`src/rtl/rom_port_arbiter.sv`:
```
// Two-requester arbiter for the single-port instruction ROM: fetch has priority, dbg is
// guaranteed service by a starvation counter. Optional macro ROM_ALIGN_CHECK_EN flags misaligned reads.
module rom_port_arbiter #(
   parameter int ADDR_W   = 17,
   parameter int DATA_W   = 32,
   parameter int FAIR_CNT = 4
) (
   input  logic              clock,
   input  logic              reset,
   input  logic              fetch_req,
   input  logic [ADDR_W-1:0] fetch_addr,
   output logic              fetch_ready,
   output logic              fetch_valid,
   output logic [DATA_W-1:0] fetch_data,
   output logic              fetch_err,
   input  logic              dbg_req,
   input  logic [ADDR_W-1:0] dbg_addr,
   output logic              dbg_ready,
   output logic              dbg_valid,
   output logic [DATA_W-1:0] dbg_data,
   output logic              dbg_err,
   output logic [ADDR_W-1:0] rom_addr,
   input  logic [DATA_W-1:0] rom_inst,
   output logic              busy
);

   typedef enum logic [1:0] {IDLE, READ, RESP} state_t;

   localparam logic [3:0] FAIR = 4'(FAIR_CNT);

   state_t            state_q, state_d;
   logic              owner_q, owner_d;   // 1 = dbg owns the in-flight access
   logic [3:0]        starve_q, starve_d;
   logic [ADDR_W-1:0] rom_addr_q, rom_addr_d;
   logic [DATA_W-1:0] fetch_data_q, fetch_data_d;
   logic [DATA_W-1:0] dbg_data_q, dbg_data_d;
   logic              dbg_win;
   logic [DATA_W-1:0] cap_word;
`ifdef ROM_ALIGN_CHECK_EN
   logic              err_q, err_d;
`endif

   always_comb begin
      state_d      = state_q;
      owner_d      = owner_q;
      starve_d     = starve_q;
      rom_addr_d   = rom_addr_q;
      fetch_data_d = fetch_data_q;
      dbg_data_d   = dbg_data_q;
      fetch_ready  = 1'b0;
      dbg_ready    = 1'b0;
      fetch_valid  = 1'b0;
      dbg_valid    = 1'b0;
      fetch_err    = 1'b0;
      dbg_err      = 1'b0;
      dbg_win      = dbg_req && (!fetch_req || (starve_q == FAIR));
      cap_word     = rom_inst;
`ifdef ROM_ALIGN_CHECK_EN
      err_d        = err_q;
      if (err_q) cap_word = '0;
`endif
      case (state_q)
         IDLE: begin
            if (fetch_req || dbg_req) begin
               state_d = READ;
               owner_d = dbg_win;
               if (dbg_win) begin
                  dbg_ready  = 1'b1;
                  rom_addr_d = dbg_addr;
                  starve_d   = 4'd0;
               end else begin
                  fetch_ready = 1'b1;
                  rom_addr_d  = fetch_addr;
                  // Count only grants that made a waiting dbg request lose.
                  if (dbg_req)
                     starve_d = (starve_q == FAIR) ? starve_q : starve_q + 4'd1;
                  else
                     starve_d = 4'd0;
               end
`ifdef ROM_ALIGN_CHECK_EN
               err_d = dbg_win ? (dbg_addr[1:0] != 2'b00) : (fetch_addr[1:0] != 2'b00);
`endif
            end
         end
         READ: begin
            state_d = RESP;
            if (owner_q) dbg_data_d   = cap_word;
            else         fetch_data_d = cap_word;
         end
         RESP: begin
            state_d     = IDLE;
            fetch_valid = !owner_q;
            dbg_valid   = owner_q;
`ifdef ROM_ALIGN_CHECK_EN
            fetch_err   = !owner_q && err_q;
            dbg_err     = owner_q && err_q;
`endif
         end
         default: state_d = IDLE;
      endcase
   end

   always_ff @(posedge clock) begin
      if (reset) begin
         state_q      <= IDLE;
         owner_q      <= 1'b0;
         starve_q     <= 4'd0;
         rom_addr_q   <= '0;
         fetch_data_q <= '0;
         dbg_data_q   <= '0;
`ifdef ROM_ALIGN_CHECK_EN
         err_q        <= 1'b0;
`endif
      end else begin
         state_q      <= state_d;
         owner_q      <= owner_d;
         starve_q     <= starve_d;
         rom_addr_q   <= rom_addr_d;
         fetch_data_q <= fetch_data_d;
         dbg_data_q   <= dbg_data_d;
`ifdef ROM_ALIGN_CHECK_EN
         err_q        <= err_d;
`endif
      end
   end

   assign rom_addr   = rom_addr_q;
   assign fetch_data = fetch_data_q;
   assign dbg_data   = dbg_data_q;
   assign busy       = (state_q != IDLE);

endmodule

```
`config.mk`:
```
export PLATFORM = asap7
export DESIGN_NAME = rom_port_arbiter
export DESIGN_NICKNAME = d
export VERILOG_FILES = /design/src/rtl/rom_port_arbiter.sv
export SDC_FILE = /design/constraint.sdc
export NUM_CORES = 1
export LEC_CHECK = 0
export BUFFER_PORTS_ARGS = -buffer_cell BUFx2_ASAP7_75t_R
export CAP_MARGIN = 20
export CORE_UTILIZATION = 48
export CORNER = WC
export DETAILED_ROUTE_END_ITERATION = 7
export PLACE_DENSITY = 0.89
export SYNTH_ARGS = -nofsm -noshare
export SYNTH_HDL_FRONTEND = slang
export SYNTH_SLANG_ARGS = --single-unit
```
`constraint.sdc`:
```
# times in ps, capacitances in fF
create_clock -name clock -period 370 [get_ports clock]
set_input_delay 92.5 -clock clock [delete_from_list [all_inputs] [get_ports clock]]
set_output_delay 92.5 -clock clock [all_outputs]
set_load 5 [all_outputs]
```
# After elaboration in Yosys (flattened, before gate mapping)
# Cells that the tools add are included.
[word_totals] ff_bits=88 inputBits=70 output_inout_bits=88 elab_cells=38
[op_classes] add_sub_neg=1 eq_ne=5 n_mux=14 bitwise=1 n_reduce_logical=11
[op_table] operator="$mux W17" count=1
[op_table] operator="$mux W4" count=3
[op_table] operator="$mux W1" count=8
[op_table] operator="$reduce_and A2 Y1" count=3
[op_table] operator="$add A4 B1 Y4 const B" count=1
[op_table] operator="$eq A4 B3 Y1 const B" count=1
[op_table] operator="$pmux W2 S2" count=1
[op_table] operator="$ne A3 B3 Y1 const B" count=1
[op_table] operator="$reduce_and A3 Y1" count=1
[op_table] operator="$eq A2 B1 Y1 const B" count=1
[op_table] operator="$eq A2 B2 Y1 const B" count=1
[op_table] operator="$logic_not A1 Y1" count=2
[op_table] operator="$logic_not A2 Y1" count=1
[op_table] operator="$logic_or A1 B1 Y1" count=2
[op_table] operator="$mux W2" count=1
[op_table] operator="$ne A2 B2 Y1 const B" count=1
[op_table] operator="$reduce_bool A2 Y1" count=1
[op_table] operator="$logic_and A1 B1 Y1" count=1
[op_table] operator="$not A1 Y1" count=1

# Logic depth before layout (Yosys ltp)
# Gate-level depths: netlist of run 1.
[logic_depth] word_depth=6 mapped_depth=7 depth_no_buf=4

# Worst setup path after synthesis of run 1
# OpenSTA, ideal clock, no wires.
[synth_path] path_type="reg-to-output" startpoint="reg starve_q[0]" endpoint="out fetch_ready" arrival_ps=291.2 required_time_ps=277.5 setup_slack_ps=-13.7 path_stages_with_launch=5 path_cell_list="DFFHQNx1 > NAND2x1 > OA31x2 > BUFx2 > OA21x2"
[synth_between] elab_chain_cells=6
[synth_lines] item="from (decl)" line_no="33" rtl="logic [3:0] starve_q, starve_d;"
[synth_lines] item="from (signal assigned)" line_no="117" rtl="starve_q <= starve_d;"
[synth_lines] item="$eq A4 B3 Y1" line_no="56" rtl="dbg_win = dbg_req && (!fetch_req || (starve_q == FAIR));"
[synth_lines] item="$logic_or A1 B1 Y1" line_no="56"
[synth_lines] item="$logic_and A1 B1 Y1" line_no="56"
[synth_lines] item="$mux W1" line_no="67" rtl="if (dbg_win) begin"
[synth_lines] item="$mux W1" line_no="64" rtl="if (fetch_req || dbg_req) begin"
[synth_lines] item="$mux W1" line_no="62" rtl="case (state_q)"
[synth_lines] item="to (decl)" line_no="12" rtl="output logic fetch_ready,"
# No other way between the ends.

# Worst setup path after layout of run 1
[layout_path] startpoint="reg starve_q[1]" endpoint="out fetch_ready"
# Same word-level chain as after synthesis.

==> parameters.txt, run 1 <==
Parameter                              Value

Power
  Leakage power    1050 nW
  Power density cells    7420 mW/mm²
  PnR Total Power    0.000562 W
  Worst VDD drop    2.61 mV

Timing
  Max-slew violation count    0
  Final worst clock skew    5.50 ps
  Final setup fails    38
  Final worst path period share    1.17
  Upper clock frequency limit    2300 MHz
  Accumulated negative setup slack    -777 ps
  Worst Tran Pin Value    87.4 ps
  Remaining max-slew budget at the tightest pin    0.727
  Unrepaired setup endpoints after global routing    true
  Total count of hold-check failures in the final report    0
  Final Worst Setup Slack    -64.5 ps
  Min Clock Period, post-route    434 ps

Run status
  Violated checks    negative setup slack
  Outcome    finished with violations

Yosys
  Synth area leader    DFFHQNx1_ASAP7_75t_R
  Area share of xor/xnor cells in the synthesized design    0
  Count of warnings emitted by yosys    1
  Cell count after synthesis    520
  Dominant combinational cell family by area after synthesis    buffers and inverters
  Synthesized-area fraction occupied by ao, oa, aoi and oai cells    0.226
  Top area cells in the synthesized netlist    DFFHQNx1_ASAP7_75t_R (40%), OA211x2_ASAP7_75t_R (15%), NAND2x1_ASAP7_75t_R (10%)
  Seq/Total Area, Yosys    0.396
  Distinct cell type count after synthesis    23
  Fraction of the mapped netlist area in simple logic gates    0.140
  Async SR Flop Fraction    0
  Mean cell area of the mapped netlist    0.125 µm²
  Post-synthesis instance area    64.9 µm²
  Fraction of synthesized cell area taken by the top area cell type    0.396
  Adder and majority gate portion of the synthesized area    0
  Number of storage elements in the synthesis netlist    88
  Synth Flop Type    DFFHQNx1_ASAP7_75t_R

Worst setup path
  Required time at the endpoint of the critical path    278 ps
  Worst Path Max Fanout    3
  FF-to-FF Start    state_q[0]
  Endpoint of the lowest-slack register-to-register path    fetch_data[7]
  Worst R2R Setup Slack    -30 ps
  Critical path launch point type    flip-flop
  Slowest-stage cell, CP    DFFHQNx1_ASAP7_75t_R
  Endpoint class of the critical path    output port
  Worst EP arrival    342 ps
  FF-to-FF path depth    7
  Cell Chain, Critical Path    NAND2x1 > OA31x2 > OA21x2 > BUFx6f
  Max incr delay on CP    98 ps
  Critical path start-end classification    flip-flop to output port

Place
  Detail Placement HPWL    946 µm
  Global placement routability congestion    0.563
  Input/output buffers    155

Clock tree
  Clock insertion delay at the later pin of the skew report    94 ps
  Number of buffers added by the clock tree synthesis step    9
  Clock buffer depth    2
  Sinks on Clock Net    88
  # H-tree levels    3
  Clock slew at the register clock pins of the worst setup and hold paths    38 ps
  CTS Root Buffer Type    BUFx4_ASAP7_75t_R
  Clock tree from TritonCTS    built
  Hold bufs inserted after CTS    0

Floorplanning
  Number of placement rows    42
  Boundary pin count    158
  Overall die area    186 µm²
  Initial cell density of the core    0.495
  Core Footprint    131 µm²
  Height of the die    13.6 µm
  Die span in x    13.6 µm

Global routing
  Maximum number of pins on one net before global-route repair    45
  Sum of overflow across all layers after global routing    0
  Wire length of the first global-routing pass    1990 µm
  Total global-route track usage    0.0829
  Via count of the first global-routing pass    4331

Route
  Total iterations of the first detailed-routing run    4
  DRC    0
  Number of routed nets with antenna violations    0
  Via count    4598
  Routed wire length    1350 µm
  DRT iter0 DRCs    94
  Post-DR wirelength/cell    1.90 µm
  Vias per Instance    6.47

Hold path
  Hold path cells    3
  Launch point of the worst hold path    reset
  Hold path endpoint    starve_q[0]
  Path category of the worst min-delay check    input port to flip-flop

Final layout
  Number of antenna diodes    0
  # fillers    590
  Final layout net count    693
  Fraction of layout cells with a size suffix above 1    0.558
  Area added between synthesis and finish    16.7%

Flow run
  Max-cap viol count    0
registers in the layout (all words and copies together), names as in the netlist:
name and cells:
owner_q 1, starve_q 4, state_q 2, rom_addr 17, dbg_data 32, fetch_data 32
worst max-delay path by stage:
| stage | from | to | slack (ps) | cells past startpoint |
|---|---|---|---|---|
| finish | starve_q[1] | fetch_ready | -64 | 4 |
| floorplan | starve_q[0] | fetch_ready | 2 | 4 |
| global placement | dbg_req | fetch_ready | 21 | 5 |
| global route | starve_q[1] | fetch_ready | -78 | 4 |
| CTS | starve_q[0] | fetch_ready | -68 | 4 |
| detailed placement | fetch_req | rom_addr[9] | 15 | 6 |
synthesized netlist by cell type, drive strengths merged, types with 2 or more instances:
master,n
INV,92
AO31,2
OR3,3
DFFHQN,88
AND3,7
OA21,22
BUF,108
AO32,9
AO21,10
AND2,17
NAND2,74
OA211,82
critical path, delay by kind of cell (launching register included):
| family | cells | cell delay (ps) |
|---|---|---|
| buffers and inverters | 1 | 29 |
| AO/OA/AOI/OAI | 2 | 83 |
| flip-flops | 1 | 98 |
| AND/OR/NAND/NOR | 1 | 38 |
per-stage QoR:
stage,std cells,setup WS (ps),instance area [µm²],hold slack (ps),utilization
floorplan,521,1.65,64.9,95.1,-
global placement,673,20.6,69.1,102,0.527
detailed placement,673,14.6,69.1,102,0.527
CTS,695,-68.4,72.3,39.7,0.552
global route,711,-78.3,75.7,34.3,0.578
finish,711,-64.5,75.7,43.8,0.578
cells in the final DEF, fill, tap and decap left out, types with 5 or more instances in the layout:
cell	instances
BUFx2_ASAP7_75t_R	165
INVx1_ASAP7_75t_R	88
DFFHQNx1_ASAP7_75t_R	88
OA211x2_ASAP7_75t_R	82
NAND2x1_ASAP7_75t_R	68
OA21x2_ASAP7_75t_R	22
BUFx6f_ASAP7_75t_R	17
AND2x2_ASAP7_75t_R	13
AO21x1_ASAP7_75t_R	10
BUFx3_ASAP7_75t_R	10
AO32x1_ASAP7_75t_R	9
BUFx4_ASAP7_75t_R	9
AND3x1_ASAP7_75t_R	7
NAND2x2_ASAP7_75t_R	6
BUFx12f_ASAP7_75t_R	5
metal layers:
metal,track usage,routed length [µm]
M6,0,0
M2,0.171,464
M5,0.0347,60
M7,0,0
M4,0.0485,204
M3,0.155,625
cell type report:
class                   instances  area (µm²)  area share
clock inverters                 2       0.175     0.00231
clock buffers                  13        2.03      0.0268
repair buffers                199        16.9       0.224
tie cells                       2      0.0875     0.00116
flip-flops and latches         88        25.7       0.339
inverters                      92        4.10      0.0541
well taps                      84        2.45      0.0323
multi-input cells             231        24.3       0.321
cells by family (layout without fill, tap and decap cells):
family,count (synthesis),in the layout
compound gates,128,128
other cells,1,2
flops,88,88
buf+inv,200,306
simple gates,103,103
power by group:
part / switching, W / total (W) / internal (W)
Sequential: 0.0000105 / 0.000253 / 0.000243
Combinational: 0.0000749 / 0.000147 / 0.0000716
Clock: 0.0000745 / 0.000161 / 0.0000866
Total: 0.000160 / 0.000562 / 0.000401
timing repair:
item                                    CTS  global route
gates resized for setup                  20            55
setup buffers                             7             8
endpoints found under the setup margin    5            65
gates cloned                              0             8
pin swaps                                 3            28
Power figures use the tool's default switching activity.
==> run 2, diff against run 1 <==
--- a/config.mk
+++ b/config.mk
@@ -10,7 +10,7 @@
 export CORE_UTILIZATION = 48
 export CORNER = WC
 export DETAILED_ROUTE_END_ITERATION = 7
-export PLACE_DENSITY = 0.89
+export PLACE_DENSITY = 0.79
 export SYNTH_ARGS = -nofsm -noshare
 export SYNTH_HDL_FRONTEND = slang
 export SYNTH_SLANG_ARGS = --single-unit
==> run 2 against run 1 <==
The flow still finishes with violations (negative setup slack). Sequential power hardly changed. Critical endpoint unchanged. Clock power is 3% higher. Die area stayed put. Via count is 2.9% lower. Cell count is 2.0% lower. Maximum frequency is 0.46% lower. Hold slack better by 1.4 ps. Global-route usage is 0.23 points lower. Sequential share of layout area is 1.3 points higher. Largest power group unchanged. Flip-flop and latch count stayed put. Register-to-register slack better by 37 ps.
==> parameters.txt, run 2 (same netlist as run 1, synthesis figures left out) <==
Parameter                              Value

Run status
  Outcome    finished with violations
  Violated checks    negative setup slack

Route
  Wl on M2    470 µm
  Number of routed nets with antenna violations    0
  M4 WL post-DR    171 µm
  DRC    0
  Vias per Instance    6.40
  Total iterations of the first detailed-routing run    4
  DRT iter0 DRCs    82
  Post-DR wirelength/cell    1.81 µm
  Uppermost signal routing layer after detailed routing    M5
  Routed wire length    1260 µm
  Via count    4463
  DR WL M3    553 µm

Worst setup path
  Start point of the critical path    starve_q[1]
  Cell Chain, Critical Path    NAND2x1 > OA31x2 > OA21x2 > BUFx6f
  Worst EP arrival    344 ps
  Max incr delay on CP    98 ps
  Critical path launch point type    flip-flop
  Cell type group with the largest total delay on the critical path    flip-flops
  Worst R2R Setup Slack    8 ps
  Endpoint of the lowest-slack register-to-register path    starve_q[1]
  FF-to-FF Start    starve_q[0]
  Slowest-stage cell, CP    DFFHQNx1_ASAP7_75t_R
  Worst Path Max Fanout    3
  WP buf/inv    1
  FF-to-FF path depth    6
  Endpoint class of the critical path    output port
  Cell depth of the worst setup path    4
  Required time at the endpoint of the critical path    278 ps
  Critical path start-end classification    flip-flop to output port
  Endpoint of the worst setup timing path    fetch_ready

Timing
  Hold Slack    45.2 ps
  Final Worst Setup Slack    -66.5 ps
  Worst Tran Pin Value    81.8 ps
  Upper clock frequency limit    2290 MHz
  Accumulated negative setup slack    -229 ps
  Max-slew violation count    0
  Min Clock Period, post-route    437 ps
  Final setup fails    5
  Final worst clock skew    5.98 ps
  Unrepaired setup endpoints after global routing    true
  Total count of hold-check failures in the final report    0
  Final worst path period share    1.18
  Remaining max-slew budget at the tightest pin    0.744

Clock tree
  Clock insertion delay at the later pin of the skew report    92 ps
  Number of buffers added by the clock tree synthesis step    9
  Hold bufs inserted after CTS    0
  Sinks on Clock Net    88
  Clock buffer depth    2
  Clock slew at the register clock pins of the worst setup and hold paths    42 ps
  CTS Root Buffer Type    BUFx4_ASAP7_75t_R
  Clock tree from TritonCTS    built
  # H-tree levels    3

Floorplanning
  Height of the die    13.6 µm
  Die span in x    13.6 µm
  Core Footprint    131 µm²
  Initial cell density of the core    0.495
  Overall die area    186 µm²
  Boundary pin count    158
  Number of placement rows    42

Place
  Input/output buffers    155
  Detail Placement HPWL    922 µm
  Global placement routability congestion    0.551

Power
  Net switching power of the design    0.000153 W
  Portion of total power attributed to sequential cells    0.460
  Logic gate share of total power    0.238
  Worst VDD drop    2.85 mV
  Proportion of total power due to net switching    0.278
  Leakage power    988 nW
  Part of the power in the clock network    0.302
  Power density cells    7540 mW/mm²
  Internal power consumption    0.000396 W

Global routing
  Sum of overflow across all layers after global routing    0
  Wire length of the first global-routing pass    1930 µm
  Via count of the first global-routing pass    4302
  Total global-route track usage    0.0805
  Maximum number of pins on one net before global-route repair    41

Hold path
  Path category of the worst min-delay check    input port to flip-flop

Final layout
  Area added between synthesis and finish    12.3%
  Commonest cells after routing, fill and taps aside    BUFx2_ASAP7_75t_R (167), INVx1_ASAP7_75t_R (88), DFFHQNx1_ASAP7_75t_R (88)
  Fraction of layout cells with a size suffix above 1    0.538
  Final core utilization    0.556
  Final layout net count    678
  Most frequent standard cell in the layout excluding fill and tap cells    BUFx2_ASAP7_75t_R
  Number of antenna diodes    0

Flow run
  Max-cap viol count    0
run 2: how the worst min path moves through the flow:
stage	startpoint	to	slack, ps	depth (start not counted)
3_3_place_gp	state_q[1]	state_q[1]	104	1
4_1_cts	rom_inst[15]	fetch_data[15]	43	2
3_5_place_dp	state_q[1]	state_q[1]	103	1
2_1_floorplan	state_q[1]	state_q[1]	95	1
6_report	rom_inst[15]	fetch_data[15]	45	2
5_1_grt	rom_inst[15]	fetch_data[15]	37	2
run 2: layer usage:
metal  up-vias  track usage
M3         323        0.146
M1        1782            -
M2        2277        0.178
M5           0       0.0336
M6           0            0
M7           -            0
M4          81       0.0407
run 2: layout make-up:
| type | instances | area (µm²) |
|---|---|---|
| fill | 663 | 58.2 |
| sequential | 88 | 25.7 |
| multi-input combinational | 231 | 23.9 |
| timing repair buffer | 184 | 14.4 |
| inverter | 92 | 4.08 |
| tap | 84 | 2.45 |
| clock buffer | 14 | 2.19 |
| clock inverter | 2 | 0.146 |
| tie | 2 | 0.0875 |
run 2: power by group through the flow:
stage	Clock, W	Combinational (W)	Sequential (W)
after floorplan	0	0.000117	0.000261
after global placement	0	0.000125	0.000262
after detailed placement	0	0.000126	0.000262
after CTS	0.000168	0.000130	0.000253
after global routing	0.000176	0.000137	0.000253
final	0.000166	0.000131	0.000253
run 2: worst reg2reg max path, stage by stage (launching register included):
cell and delay, ps:
DFFHQNx1_ASAP7_75t_R 100, NAND2x1_ASAP7_75t_R 36, OA31x2_ASAP7_75t_R 49, BUFx2_ASAP7_75t_R 30, BUFx3_ASAP7_75t_R 43, AO31x2_ASAP7_75t_R 39, AO33x2_ASAP7_75t_R 43
run 2: metrics by stage:
| step | power [W] | area, µm² | std cells | worst slack (ps) |
|---|---|---|---|---|
| final | 0.000550 | 72.9 | 697 | -66.5 |
| after global routing | 0.000566 | 72.9 | 697 | -78.3 |
| after CTS | 0.000551 | 72.3 | 695 | -66.7 |
| after detailed placement | 0.000388 | 69.1 | 672 | 16.5 |
| after global placement | 0.000387 | 69.1 | 672 | 19.5 |
| after floorplan | 0.000378 | 64.9 | 521 | 1.65 |
run 2: repair_timing:
| item | in CTS | in global routing |
|---|---|---|
| pin swaps | 3 | 4 |
| gates resized for setup | 16 | 16 |
| setup buffers | 7 | 0 |
| gates cloned | 0 | 2 |
| hold endpoints to repair | 0 | 0 |
| setup endpoints to repair | 5 | 68 |
